File: src/rtl/fwd_track.sv
// rtl/fwd_track.sv - EX-operand forwarding select and load-use stall tracking
module fwd_track #(
   parameter int RAW = 5,
   parameter int CW  = 16
) (
   input  logic           clk_i,
   input  logic           rst_i,
   input  logic           stall_i,
   input  logic           flush_i,
   input  logic           id_valid_i,
   input  logic [RAW-1:0] id_rs_i,
   input  logic [RAW-1:0] id_rt_i,
   input  logic [RAW-1:0] id_rd_i,
   input  logic           id_regwrite_i,
   input  logic           id_memread_i,
   output logic [1:0]     fwd_a_o,
   output logic [1:0]     fwd_b_o,
   output logic           lu_stall_o,
   output logic [CW-1:0]  lu_cnt_o
);

   logic           ex_valid_q, ex_regwrite_q, ex_memread_q;
   logic [RAW-1:0] ex_rs_q, ex_rt_q, ex_rd_q;
   logic           mem_valid_q, mem_regwrite_q, mem_memread_q;
   logic [RAW-1:0] mem_rd_q;
   logic           wb_valid_q, wb_regwrite_q;
   logic [RAW-1:0] wb_rd_q;
   logic [CW-1:0]  lu_cnt_q, lu_cnt_d;
   logic           bubble;

   // MEM is checked first so the youngest producer wins; r0 never forwards.
   function automatic logic [1:0] fwd_sel(input logic [RAW-1:0] src);
      if (ex_valid_q && mem_valid_q && mem_regwrite_q && (mem_rd_q != '0) && (mem_rd_q == src))
         return 2'b10;
      else if (ex_valid_q && wb_valid_q && wb_regwrite_q && (wb_rd_q != '0) && (wb_rd_q == src))
         return 2'b01;
      else
         return 2'b00;
   endfunction

   assign fwd_a_o = fwd_sel(ex_rs_q);
   assign fwd_b_o = fwd_sel(ex_rt_q);

   assign lu_stall_o = id_valid_i && ex_valid_q && ex_memread_q && (ex_rd_q != '0) &&
                       ((ex_rd_q == id_rs_i) || (ex_rd_q == id_rt_i));

   assign bubble   = flush_i || lu_stall_o;
   assign lu_cnt_o = lu_cnt_q;

   always_comb begin
      lu_cnt_d = lu_cnt_q;
      if (!stall_i && lu_stall_o && !flush_i && (lu_cnt_q != {CW{1'b1}}))
         lu_cnt_d = lu_cnt_q + 1'b1;
   end

   always_ff @(posedge clk_i) begin
      if (rst_i) begin
         ex_valid_q     <= 1'b0;
         ex_rs_q        <= '0;
         ex_rt_q        <= '0;
         ex_rd_q        <= '0;
         ex_regwrite_q  <= 1'b0;
         ex_memread_q   <= 1'b0;
         mem_valid_q    <= 1'b0;
         mem_rd_q       <= '0;
         mem_regwrite_q <= 1'b0;
         mem_memread_q  <= 1'b0;
         wb_valid_q     <= 1'b0;
         wb_rd_q        <= '0;
         wb_regwrite_q  <= 1'b0;
         lu_cnt_q       <= '0;
      end else if (!stall_i) begin
         wb_valid_q     <= mem_valid_q;
         wb_rd_q        <= mem_rd_q;
         wb_regwrite_q  <= mem_regwrite_q;
         mem_valid_q    <= ex_valid_q;
         mem_rd_q       <= ex_rd_q;
         mem_regwrite_q <= ex_regwrite_q;
         mem_memread_q  <= ex_memread_q;
         lu_cnt_q       <= lu_cnt_d;
         if (bubble) begin
            ex_valid_q    <= 1'b0;
            ex_rs_q       <= '0;
            ex_rt_q       <= '0;
            ex_rd_q       <= '0;
            ex_regwrite_q <= 1'b0;
            ex_memread_q  <= 1'b0;
         end else begin
            ex_valid_q    <= id_valid_i;
            ex_rs_q       <= id_rs_i;
            ex_rt_q       <= id_rt_i;
            ex_rd_q       <= id_rd_i;
            ex_regwrite_q <= id_regwrite_i;
            ex_memread_q  <= id_memread_i;
         end
      end
   end

endmodule

File: config.mk
export PLATFORM = ihp-sg13g2
export DESIGN_NAME = fwd_track
export DESIGN_NICKNAME = d
export VERILOG_FILES = /design/src/rtl/fwd_track.sv
export SDC_FILE = /design/constraint.sdc
export NUM_CORES = 1
export LEC_CHECK = 0
export ABC_CLOCK_PERIOD_IN_PS = 1200
export BUFFER_PORTS_ARGS = -buffer_cell sg13g2_buf_2
export CELL_PAD_IN_SITES_DETAIL_PLACEMENT = 0
export CELL_PAD_IN_SITES_GLOBAL_PLACEMENT = 2
export CORE_ASPECT_RATIO = 0.75
export CORE_MARGIN = 20
export CORE_UTILIZATION = 34
export CTS_CLUSTER_SIZE = 7
export DETAILED_ROUTE_END_ITERATION = 7
export GPL_TIMING_DRIVEN = 0
export PLACE_DENSITY_LB_ADDON = 0.1
export SYNTH_ARGS = -nofsm -noshare
export SYNTH_HDL_FRONTEND = slang
export SYNTH_SLANG_ARGS = --single-unit
export TNS_END_PERCENT = 5
File: constraint.sdc
create_clock -name clk_i -period 1.2 [get_ports clk_i]
set_clock_uncertainty 0.1 [all_clocks]
set_input_delay 0.24 -clock clk_i [delete_from_list [all_inputs] [get_ports clk_i]]
set_output_delay 0.24 -clock clk_i [all_outputs]
set_load 0.05 [all_outputs]
### Yosys cells after proc, flatten, opt, wreduce, memory -nomap -nowiden

Cells that the tools add are included.

| storage, ports and cells | value |
|---|---|
| register bits | 48 |
| bits of input ports | 22 |

| operators by class | value |
|---|---|
| add/subtract/negate cells | 1 |
| equal/unequal tests | 7 |
| multiplexer cells | 10 |
| bitwise operators | 1 |
| reduce and logical (&&, ||, !) cells | 25 |

Operator list:

| cell | number |
|---|---|
| == test 5 bit | 6 |
| logical AND 1 bit | 17 |
| adder 16 x 1 -> 16 bit, second input constant | 1 |
| != test 16 bit, second input constant | 1 |
| two-way mux 5 bit | 3 |
| nonzero test 5 bit | 3 |
| two-way mux 1 bit | 5 |
| two-way mux 2 bit | 2 |
| logical NOT 1 bit | 2 |
| logical OR 1 bit | 2 |
| AND reduction 2 bit | 1 |
| inverter 1 bit | 1 |

### Logic depth before layout (Yosys ltp)

Gate-level depths: netlist of the first run.

| logic depth | value |
|---|---|
| depth in word-level cells | 8 |
| depth in mapped cells | 8 |
| gate-level depth less buffers | 5 |

### Least setup slack after synthesis of the first run

No wires, ideal clock.

| timing path | value |
|---|---|
| path kind | register to output |
| start point | register mem_rd_q[4] |
| end point | output fwd_a_o[0] |
| data arrival time | 1700 ps |
| required time | 860 ps |
| slack | -840 ps |
| cell stages (with the launch flop) | 6 |
| path buffers | 0 |
| cells stage by stage | dfrbpq_1 nor4_1 nand2b_1 nand4_1 nor4_1 nor4_1 |

| on the way | value |
|---|---|
| cells in the longest elaborated chain, start to end | 4 |

RTL lines:

| item | line | text |
|---|---|---|
| start: declaration | 25 | `logic [RAW-1:0] mem_rd_q;` |
| start signal: assignment | 77 | `mem_rd_q <= ex_rd_q;` |
| nonzero test 5 bit | 33 | `if (ex_valid_q && mem_valid_q && mem_regwrite_q && (mem_rd_q != '0) && (mem_rd_q == src))` |
| logical AND 1 bit | 33 |  |
| logical AND 1 bit (*) | 33 |  |
| two-way mux 2 bit (*) | 33 |  |
| end: declaration | 16 | `output logic [1:0] fwd_a_o,` |

Mark *: on every way between the ends. The rest lies on a longest branch, timed or not.

### Worst setup path in the final report of the first run

| timing path | value |
|---|---|
| start point | register wb_rd_q[0] |
| end point | output fwd_a_o[0] |

| on the way | value |
|---|---|
| cells in the longest elaborated chain, start to end | 5 |

RTL lines:

| item | line | text |
|---|---|---|
| start: declaration | 27 | `logic [RAW-1:0] wb_rd_q;` |
| start signal: assignment | 74 | `wb_rd_q <= mem_rd_q;` |
| nonzero test 5 bit | 35 | `else if (ex_valid_q && wb_valid_q && wb_regwrite_q && (wb_rd_q != '0) && (wb_rd_q == src))` |
| logical AND 1 bit | 35 |  |
| logical AND 1 bit (*) | 35 |  |
| two-way mux 1 bit (*) | 35 |  |
| two-way mux 2 bit (*) | 33 |  |

Marks and branches as above.

==> reports/metrics.csv, run 1 <==
stage,metric,value,unit
synthesis,post-synthesis share of cell area spent on xor and xnor gates,0.0893,
clock_network,clock slew at the register clock pins of the worst setup and hold paths,0.05,ns
detailed_routing,routed via count,2352,
sta,number of max-fanout violations in the final report,0,
critical_path,R2R depth,6,
sta,setup TNS,-7.05,ns
floorplan,Core Footprint,13500,um2
synthesis,largest family of logic cells by synthesized area,simple AND/OR/NAND/NOR gates,
critical_path,data arrival time of the critical path,1.22,ns
global_route,overflow left after global routing,0,
sta,setup repair after global routing missed its margin,true,
finish,"commonest cells after routing, fill and taps aside","buf_2, tiehi, nand2_1, buf_1, dfrbpq_1",
critical_path,register-to-register path setup slack,-0.30,ns
hold_path,Worst Hold Path Cells,3,
critical_path,Critical Path Max Stage Delay,0.22,ns
finish,antenna diode count,0,
synthesis,average instance area after synthesis,15.7,um2
sta,"Hold Violations, Final",0,
critical_path,"Top cell by count, worst path",nor4_2,
critical_path,end of the worst register-to-register path,lu_cnt_o[3],
floorplan,num rows,26,
synthesis,number of cells produced by synthesis,310,
placed_design,Detailed Place HPWL,8.25,mm
critical_path,slowest cell on the critical path,dfrbpq_2,
clock_network,clock network latency to the later pin of the worst-skew pair,0.24,ns
global_route,via count of the first global-routing pass,2581,
clock_network,maximum root-to-sink buffer count,2,
hold_path,worst hold-check path type,primary input to register,
sta,worst setup margin,-0.362,ns
critical_path,critical path data required time,0.86,ns
critical_path,crit path max fanout,4,
sta,actual transition at the worst max-transition pin,0.377,ns
critical_path,nature of the critical path endpoint,output pin,
critical_path,critical path start-end classification,register to output pin,
finish,filler instances,846,
floorplan,die span in y,144,um
sta,maximum achievable frequency,0.640,GHz
sta,post-layout minimum cycle time,1.56,ns
placed_design,final weighted congestion of routability-driven global placement,0.482,
clock_network,CTS Root Buffer Type,buf_4,
sta,max-slew violation count,0,
global_route,total global routing track utilization,0.0600,
power,total power per unit cell area,495,nW/um2
floorplan,top-level I/O count,43,
synthesis,number of synthesized register bits,48,
detailed_routing,number of violations reported at the end of detailed-routing iteration 0,98,
sta,final setup violation count,39,
synthesis,top cells by area in the synthesized netlist,"dfrbpq_1, xor2_1, nand2_1, o21ai_1, a21oi_1",
global_route,largest net degree at the start of global routing,9,
synthesis,"post-synthesis share of cell area spent on and, or, nand and nor gates",0.237,
clock_network,CTS HTree Levels,3,
detailed_routing,mean routed wirelength per cell,24.0,um
synthesis,sequential area share after synthesis,0.482,
detailed_routing,Antenna Nets Post-Route,0,
synthesis,netlist area before placement,4880,um2
hold_path,launch point of the worst hold path,id_rd_i[0],
critical_path,start of the worst register-to-register path,ex_rd_q[0],
floorplan,horizontal extent of the die,178,um
synthesis,Cell variety after synth,29,
sta,worst hold slack,0.0679,ns
clock_network,clock tree from TritonCTS,done,
clock_network,count of hold buffers inserted by post-cts repair,0,
detailed_routing,post-DR vias/cell,5.25,
sta,Final period util,1.30,
clock_network,cts bufs inserted,9,
job,maxcap violations,0,
critical_path,startpoint kind of the worst setup timing path,register,
synthesis,complex-gate fraction of the synthesized area,0.102,
floorplan,total die area,25600,um2
detailed_routing,final routed DRC violation total,0,
floorplan,starting density of the core,0.360,
detailed_routing,wire length after detailed routing,10.7,mm
global_route,initial antenna violation count,0,
placed_design,worst slack at placement,-0.659,ns
detailed_routing,number of iterations in the first detailed-routing pass,4,
finish,"most common cell after layout, fill and taps aside",buf_2,
finish,synth-to-layout area growth,32.1,%
hold_path,hold path endpoint,ex_rd_q[0],
status,failing checks,setup timing,
finish,share of layout cells above drive strength 1,0.241,
placed_design,buffers added on ports,42,
finish,layout net count,465,
global_route,global-route wire length before repair,16.6,mm
synthesis,cell type with the largest total area after synthesis,dfrbpq_1,
power,VDD IR max,0.00552,V
finish,post-route core utilization,0.476,
sta,Max transition margin,0.850,
status,run status,finished with violations,
critical_path,cells along the critical path,nor4_2 > nand2b_1 > nand4_1 > or4_1 > nor4_2 > buf_8,
synthesis,post-synthesis mux area share,0.0260,
floorplan,Well-Tap Cells,0,
synthesis,count of warnings emitted by yosys,1,
power,P_leak,466,nW
synthesis,Yosys top cell area share,0.482,
clock_network,count of clock tree sinks,48,
## flip-flops by register name (all words and copies together) (netlist names)
name	count
mem_regwrite_q	1
mem_valid_q	1
ex_regwrite_q	1
ex_rs_q	5
mem_rd_q	5
wb_rd_q	5
ex_memread_q	1
lu_cnt_o	16
ex_valid_q	1
ex_rd_q	5
ex_rt_q	5
wb_valid_q	1
wb_regwrite_q	1
## report_power, final
| part | switching [mW] | total [mW] | internal, mW |
|---|---|---|---|
| Clock | 0.383 | 0.725 | 0.342 |
| Combinational | 0.126 | 0.246 | 0.119 |
| Sequential | 0.0222 | 2.22 | 2.20 |
## area by class of cell
cell class	count	area (um2)	share of cell area
timing repair buffer	75	827	0.128
tie	48	348	0.0541
clock buffer	16	181	0.0282
inverter	29	158	0.0245
sequential	48	2380	0.370
buffer	15	194	0.0301
multi-input combinational	217	2350	0.365
## how the worst max path moves through the flow
stage | start | endpoint | slack [ns] | depth (start not counted)
after floorplan | mem_rd_q[2] | fwd_a_o[0] | -0.30 | 5
after global placement | stall_i | lu_cnt_o[3] | -0.40 | 5
after detailed placement | id_rs_i[1] | ex_memread_q | -0.66 | 11
after CTS | ex_rd_q[2] | lu_stall_o | -0.38 | 8
after global routing | ex_rd_q[0] | lu_stall_o | -0.47 | 8
final | wb_rd_q[0] | fwd_a_o[0] | -0.36 | 6
## cell families (layout without fill, tap and decap cells)
| kind of cell | count (synthesis) | after routing |
|---|---|---|
| compound gates | 52 | 52 |
| xor+xnor | 30 | 30 |
| buf+inv | 44 | 135 |
| flops | 48 | 48 |
| mux | 7 | 7 |
| other cells | 1 | 48 |
| simple gates | 128 | 128 |
## routing by layer
layer,GRT usage,vias up,routed length (um)
Metal5,0,-,0
Metal4,0,0,104
Metal3,0.113,23,5530
Metal2,0.128,1020,5100
Metal1,-,1309,-
## repair_timing
| item | in CTS | in global routing |
|---|---|---|
| gates resized for setup | 45 | 14 |
| setup endpoints to repair | 46 | 44 |
| pin swaps | 14 | 12 |
| setup buffers | 17 | 3 |
## synthesized netlist by cell type
| library cell | number |
|---|---|
| tiehi | 1 |
| o21ai_1 | 26 |
| xnor2_1 | 8 |
| or3_2 | 1 |
| buf_4 | 4 |
| buf_1 | 8 |
| nor2b_1 | 5 |
| nor2_1 | 18 |
| or4_2 | 1 |
| nor3_1 | 10 |
| nand4_1 | 9 |
| dfrbpq_1 | 48 |
| and3_1 | 1 |
| a221oi_1 | 2 |
| inv_1 | 29 |
| or3_1 | 7 |
| nand2b_1 | 16 |
| xor2_1 | 22 |
| a21oi_2 | 1 |
| nand2_1 | 38 |
| a21o_1 | 2 |
| a22oi_1 | 2 |
| nand3_1 | 9 |
| buf_2 | 3 |
| and4_1 | 1 |
| a21oi_1 | 19 |
| or4_1 | 3 |
| mux2_1 | 7 |
| nor4_1 | 9 |
## stage by stage
stage	instance area, um2	power, mW	instances
final	6440	3.19	448
after global routing	6440	3.31	448
after CTS	6310	3.21	445
after detailed placement	5750	2.44	412
after global placement	5660	2.43	399
after floorplan	5280	2.36	357
## critical path: cells and delay by family (launching register included)
| kind | cells | cell delay, ns |
|---|---|---|
| buf+inv | 1 | 0.13 |
| simple gates | 5 | 0.63 |
| flops | 1 | 0.22 |
(Power assumes the default switching activity.)
==> inputs of run 2 (changes only) <==
--- a/config.mk
+++ b/config.mk
@@ -16,6 +16,7 @@
 export DETAILED_ROUTE_END_ITERATION = 7
 export GPL_TIMING_DRIVEN = 0
 export PLACE_DENSITY_LB_ADDON = 0.1
+export RECOVER_POWER = 100
 export SYNTH_ARGS = -nofsm -noshare
 export SYNTH_HDL_FRONTEND = slang
 export SYNTH_SLANG_ARGS = --single-unit
==> run 2 against run 1 <==
The run still ends with setup timing unresolved. Final cell count unchanged. Wire length grew 0.14%. Die area did not move. Hold slack got worse by 0.00073 ns. Critical path depth did not move.
==> reports/metrics.csv, run 2 (same netlist as run 1, synthesis figures left out) <==
stage,metric,value,unit,change
status,run status,finished with violations,,
status,failing checks,setup timing,,
critical_path,slowest cell on the critical path,dfrbpq_2,,
clock_network,count of clock tree sinks,48,,unchanged
finish,layout net count,465,,unchanged
detailed_routing,wire length after detailed routing,10.7,mm,+0.14%
power,P_leak,466,nW,about the same
sta,post-layout minimum cycle time,1.56,ns,+0.000652 ns
global_route,largest net degree at the start of global routing,9,,unchanged
detailed_routing,number of violations reported at the end of detailed-routing iteration 0,94,,-4.1%
critical_path,register-to-register path setup slack,-0.31,ns,about the same
clock_network,CTS Root Buffer Type,buf_4,,
critical_path,startpoint kind of the worst setup timing path,register,,
placed_design,Detailed Place HPWL,8.25,mm,unchanged
floorplan,Core Footprint,13500,um2,unchanged
finish,"most common cell after layout, fill and taps aside",buf_1,,
global_route,overflow left after global routing,0,,unchanged
detailed_routing,number of iterations in the first detailed-routing pass,4,,unchanged
sta,worst hold slack,0.0672,ns,-0.000731 ns
finish,"commonest cells after routing, fill and taps aside","buf_1, tiehi, nand2_1, buf_2, dfrbpq_1",,
floorplan,total die area,25600,um2,unchanged
critical_path,critical path data required time,0.86,ns,about the same
finish,share of layout cells above drive strength 1,0.196,,-0.0446
placed_design,buffers added on ports,42,,unchanged
detailed_routing,mean routed wirelength per cell,24.0,um,+0.14%
power,fraction of power consumed by sequential logic,0.695,,about the same
critical_path,end of the worst register-to-register path,lu_cnt_o[3],,
global_route,total global routing track utilization,0.0600,,unchanged
sta,number of max-fanout violations in the final report,0,,unchanged
clock_network,maximum root-to-sink buffer count,2,,unchanged
power,combinational cell fraction of total power,0.076,,about the same
critical_path,"Top cell by count, worst path",nor4_2,,
critical_path,nature of the critical path endpoint,output pin,,
detailed_routing,final routed DRC violation total,0,,unchanged
global_route,global-route wire length before repair,16.6,mm,unchanged
placed_design,worst slack at placement,-0.659,ns,unchanged
detailed_routing,routed via count,2349,,-0.13%
sta,setup repair after global routing missed its margin,true,,
hold_path,worst hold-check path type,primary input to register,,
critical_path,data arrival time of the critical path,1.22,ns,about the same
sta,maximum achievable frequency,0.640,GHz,about the same
clock_network,clock slew at the register clock pins of the worst setup and hold paths,0.05,ns,about the same
critical_path,cells along the critical path,nor4_2 > nand2b_1 > nand4_1 > or4_1 > nor4_2 > buf_8,,
critical_path,crit path max fanout,4,,unchanged
power,switching power total,0.534,mW,+0.48%
sta,"Hold Violations, Final",0,,unchanged
finish,post-route core utilization,0.473,,-0.00308
critical_path,start of the worst register-to-register path,ex_rd_q[0],,
floorplan,horizontal extent of the die,178,um,unchanged
clock_network,count of hold buffers inserted by post-cts repair,0,,unchanged
detailed_routing,Antenna Nets Post-Route,0,,unchanged
floorplan,num rows,26,,unchanged
sta,Max transition margin,0.849,,-0.00101
finish,synth-to-layout area growth,31.3,%,
power,Clock Power Share,0.228,,about the same
floorplan,Well-Tap Cells,0,,unchanged
clock_network,clock tree from TritonCTS,done,,
hold_path,hold path endpoint,ex_rd_q[0],,
detailed_routing,post-DR vias/cell,5.24,,-0.13%
floorplan,top-level I/O count,43,,unchanged
sta,setup TNS,-7.22,ns,-0.170 ns
finish,antenna diode count,0,,unchanged
floorplan,starting density of the core,0.360,,unchanged
sta,Final period util,1.30,,about the same
hold_path,Worst Hold Path Cells,3,,unchanged
hold_path,launch point of the worst hold path,id_rd_i[0],,
power,total power per unit cell area,498,nW/um2,+0.66%
global_route,initial antenna violation count,0,,unchanged
power,overall power after layout,3.19,mW,about the same
placed_design,final weighted congestion of routability-driven global placement,0.482,,unchanged
critical_path,Critical Path Max Stage Delay,0.22,ns,about the same
sta,worst setup margin,-0.362,ns,-0.000652 ns
clock_network,cts bufs inserted,9,,unchanged
job,maxcap violations,0,,unchanged
clock_network,CTS HTree Levels,3,,unchanged
critical_path,R2R depth,6,,unchanged
global_route,via count of the first global-routing pass,2581,,unchanged
clock_network,clock network latency to the later pin of the worst-skew pair,0.24,ns,about the same
floorplan,die span in y,144,um,unchanged
finish,max FFs per register,16,,unchanged
sta,max-slew violation count,0,,unchanged
power,proportion of total power due to net switching,0.167,,+0.000785
finish,filler instances,856,,+1.2%
critical_path,critical path start-end classification,register to output pin,,
sta,actual transition at the worst max-transition pin,0.379,ns,+0.00252 ns
power,VDD IR max,0.00552,V,about the same
sta,final setup violation count,46,,+18%
power,internal power of the cells,2.65,mW,about the same
==> run 2: cell count changes in the layout (fill, tap and decap cells not counted) <==
cell,previous run,this run
buf_1,34,54
buf_2,49,30
buf_4,13,12
==> run 2: worst max-delay path by stage <==
stage | startpoint | to | slack [ns] | cells past startpoint
2_1_floorplan | mem_rd_q[2] | fwd_a_o[0] | -0.30 | 5
3_3_place_gp | stall_i | lu_cnt_o[3] | -0.40 | 5
3_5_place_dp | id_rs_i[1] | ex_memread_q | -0.66 | 11
4_1_cts | ex_rd_q[2] | lu_stall_o | -0.38 | 8
5_1_grt | ex_rd_q[0] | lu_stall_o | -0.47 | 8
6_report | wb_rd_q[0] | fwd_a_o[0] | -0.36 | 6
==> run 2: critical path: cells and delay by family, from the launching register on <==
kind          cells  cell delay (ns)
buf+inv           1             0.13
flops             1             0.22
simple gates      5             0.63
==> run 2: what timing repair did <==
action                                  in CTS  in global routing
pin swaps                                   14                 12
resized for setup                           45                 14
endpoints found under the hold margin        0                  0
endpoints found under the setup margin      46                 44
setup buffers                               17                  3
==> run 2: stage by stage <==
stage,cells,area [um2]
6_report,448,6400
5_1_grt,448,6400
4_1_cts,445,6310
3_5_place_dp,412,5750
3_3_place_gp,399,5660
2_1_floorplan,357,5280
==> run 2: layout make-up <==
| cell class | count | area [um2] | share of cell area |
|---|---|---|---|
| Inverter | 29 | 158 | 0.0247 |
| Timing Repair Buffer | 75 | 793 | 0.124 |
| Clock buffer | 16 | 181 | 0.0283 |
| Buffer | 15 | 187 | 0.0292 |
| Multi-Input combinational cell | 217 | 2350 | 0.367 |
| Tie cell | 48 | 348 | 0.0544 |
| Sequential cell | 48 | 2380 | 0.372 |
==> run 2: layer usage <==
metal | wire length, um | track usage
Metal5 | 0 | 0
Metal4 | 92 | 0
Metal3 | 5560 | 0.113
Metal2 | 5100 | 0.128
==> run 2: power groups by stage <==
stage / Sequential, mW / Combinational, mW / Clock, mW
after floorplan: 2.24 / 0.122 / 0
after global placement: 2.25 / 0.181 / 0
after detailed placement: 2.25 / 0.192 / 0
after CTS: 2.22 / 0.229 / 0.768
after global routing: 2.22 / 0.269 / 0.825
final: 2.22 / 0.244 / 0.728
==> inputs of run 3 (changes only) <==
--- a/config.mk
+++ b/config.mk
@@ -10,12 +10,12 @@
 export CELL_PAD_IN_SITES_DETAIL_PLACEMENT = 0
 export CELL_PAD_IN_SITES_GLOBAL_PLACEMENT = 2
 export CORE_ASPECT_RATIO = 0.75
-export CORE_MARGIN = 20
+export CORE_MARGIN = 18
 export CORE_UTILIZATION = 34
 export CTS_CLUSTER_SIZE = 7
 export DETAILED_ROUTE_END_ITERATION = 7
 export GPL_TIMING_DRIVEN = 0
-export PLACE_DENSITY_LB_ADDON = 0.1
+export PLACE_DENSITY = 0.88
 export RECOVER_POWER = 100
 export SYNTH_ARGS = -nofsm -noshare
 export SYNTH_HDL_FRONTEND = slang
==> run 3 against run 2 <==
The flow still finishes with violations (setup timing). Die area down 5.0%. Via count up 0.89%. Clock power down 2%. Sequential share of layout area down 0.25 points. Critical endpoint is now lu_stall_o. Largest cell class unchanged.
==> reports/metrics.csv, run 3 (same netlist as run 1, synthesis figures left out) <==
stage,metric,value,unit,change
clock_network,clock tree from TritonCTS,done,,
sta,maximum achievable frequency,0.649,GHz,+1.4%
finish,antenna diode count,0,,unchanged
job,maxcap violations,0,,unchanged
floorplan,total die area,24400,um2,-5.0%
global_route,largest net degree at the start of global routing,9,,unchanged
floorplan,starting density of the core,0.347,,-0.0133
sta,worst setup margin,-0.341,ns,+0.0213 ns
critical_path,nature of the critical path endpoint,output pin,,
sta,final setup violation count,39,,-15%
finish,area taken by multi-input logic gates,2380,um2,+1.1%
critical_path,"Buf+Inv Stages, Crit Path",4,,+3
finish,non-filler instance count after layout,451,,+0.67%
global_route,initial antenna violation count,0,,unchanged
detailed_routing,wire length after detailed routing,10.3,mm,-4.4%
floorplan,horizontal extent of the die,174,um,-2.2%
detailed_routing,routed via count,2370,,+0.89%
sta,setup repair after global routing missed its margin,true,,
global_route,global-route wire length before repair,16.5,mm,-0.53%
finish,Sequential cell area,2390,um2,+0.15%
floorplan,Well-Tap Cells,0,,unchanged
floorplan,Core Footprint,14100,um2,+3.8%
critical_path,startpoint kind of the worst setup timing path,register,,
critical_path,"Top cell by count, worst path",buf_8,,
detailed_routing,mean routed wirelength per cell,22.8,um,-5.0%
sta,post-layout minimum cycle time,1.54,ns,-0.0213 ns
critical_path,critical path data required time,0.86,ns,about the same
finish,"commonest cells after routing, fill and taps aside","buf_1, tiehi, nand2_1, inv_1, dfrbpq_1",,
detailed_routing,number of violations reported at the end of detailed-routing iteration 0,154,,+64%
floorplan,die span in y,140,um,-2.8%
global_route,via count of the first global-routing pass,2593,,+0.46%
detailed_routing,number of iterations in the first detailed-routing pass,4,,unchanged
sta,Max transition margin,0.878,,+0.0294
sta,Final period util,1.28,,-0.0178
placed_design,buffers added on ports,42,,unchanged
finish,"most common cell after layout, fill and taps aside",buf_1,,
global_route,total global routing track utilization,0.0596,,-0.000404
sta,max-slew violation count,0,,unchanged
detailed_routing,post-DR vias/cell,5.25,,+0.22%
clock_network,CTS HTree Levels,3,,unchanged
detailed_routing,Antenna Nets Post-Route,0,,unchanged
finish,layout net count,469,,+0.86%
sta,actual transition at the worst max-transition pin,0.306,ns,-0.0736 ns
placed_design,Post-Place Cell Area,5750,um2,unchanged
clock_network,maximum root-to-sink buffer count,2,,unchanged
critical_path,data arrival time of the critical path,1.20,ns,-0.02 ns
status,run status,finished with violations,,
critical_path,crit path max fanout,4,,unchanged
critical_path,cells along the critical path,xor2_1 > nor3_2 > a22oi_1 > buf_4 > buf_8 > buf_16 > nor2_2 > buf_8,,
sta,"Hold Violations, Final",0,,unchanged
finish,area of all placed cells without fillers,6460,um2,+0.82%
finish,synth-to-layout area growth,32.4,%,
critical_path,Critical Path Max Stage Delay,0.21,ns,about the same
finish,max FFs per register,16,,unchanged
finish,filler instances,869,,+1.5%
clock_network,clock network latency to the later pin of the worst-skew pair,0.24,ns,about the same
placed_design,Detailed Place HPWL,7.85,mm,-4.9%
floorplan,num rows,27,,+3.8%
power,VDD IR max,0.00271,V,-51%
detailed_routing,final routed DRC violation total,0,,unchanged
sta,number of max-fanout violations in the final report,0,,unchanged
power,P_leak,501,nW,+7.4%
critical_path,slowest cell on the critical path,dfrbpq_2,,
critical_path,crit-path leading delay family,buffers and inverters,,
status,failing checks,setup timing,,
floorplan,top-level I/O count,43,,unchanged
clock_network,count of clock tree sinks,48,,unchanged
placed_design,worst slack at placement,-0.642,ns,+0.0175 ns
clock_network,count of hold buffers inserted by post-cts repair,0,,unchanged
placed_design,final weighted congestion of routability-driven global placement,0.469,,-2.7%
finish,share of layout cells above drive strength 1,0.204,,+0.00756
power,total power per unit cell area,490,nW/um2,-1.6%
clock_network,cts bufs inserted,9,,unchanged
global_route,overflow left after global routing,0,,unchanged
clock_network,CTS Root Buffer Type,buf_4,,
critical_path,critical path start-end classification,register to output pin,,
placed_design,Inst Count DP,412,,unchanged
clock_network,clock slew at the register clock pins of the worst setup and hold paths,0.05,ns,about the same
hold_path,worst hold-check path type,primary input to register,,
[run 3: cell count changes in the layout (fill, tap and decap cells not counted)]
cell / change
buf_1: +4
buf_2: -4
buf_4: +2
buf_8: +2
dfrbpq_1: -2
dfrbpq_2: +2
nor3_1: -2
nor3_2: +2
buf_16: -1
nor4_1: -1
nor4_2: +1
[run 3: through the flow]
step	util	hold WS [ns]	setup TNS, ns	power, mW
5_1_grt	0.459	0.0491	-12.24	3.29
2_1_floorplan	-	0.163	-3.52	2.36
6_report	0.459	0.0683	-8.23	3.16
3_5_place_dp	0.409	0.180	-16.88	2.44
3_3_place_gp	0.403	0.174	-9.15	2.42
4_1_cts	0.457	0.0535	-9.45	3.18
[run 3: cell type report]
class | count | area share
buffer | 15 | 0.0301
clock buffer | 15 | 0.0270
inverter | 29 | 0.0245
multi-input combinational | 217 | 0.368
sequential | 48 | 0.370
tie | 48 | 0.0540
timing repair buffer | 79 | 0.126
[run 3: path summary, 6_finish.rpt]
check / slack, ns / depth (start not counted) / end / startpoint
max: -0.34 / 8 / lu_stall_o / ex_rd_q[4]
min: 0.07 / 3 / ex_rd_q[4] / id_rd_i[4]
max reg2reg: -0.27 / 9 / lu_cnt_o[13] / ex_rd_q[3]
min reg2reg: 0.20 / 2 / ex_memread_q / ex_memread_q
[run 3: repair_timing]
| item | 4_1_cts | 5_1_grt |
|---|---|---|
| gates resized for setup | 50 | 8 |
| setup endpoints to repair | 46 | 39 |
| gates cloned | 0 | 0 |
| setup buffers | 22 | 2 |
| pin swaps | 16 | 12 |
| endpoints found under the hold margin | 0 | 0 |
[run 3: worst min-delay path: cells and delay by family]
family	cells	cell delay, ns
buffers and inverters	2	0.09
AO/OA/AOI/OAI	1	0.05
[run 3: power breakdown]
part	total, mW	internal (mW)	switching, mW
logic	0.234	0.113	0.121
clock network	0.712	0.332	0.379
registers	2.22	2.20	0.0231
total	3.16	2.64	0.523
[run 3: layer usage]
metal / up-vias / track usage / routed length (um)
Metal5: - / 0 / 0
Metal4: 0 / 0.000189 / 118
Metal3: 27 / 0.105 / 4900
Metal2: 1028 / 0.137 / 5260
Metal1: 1315 / - / -
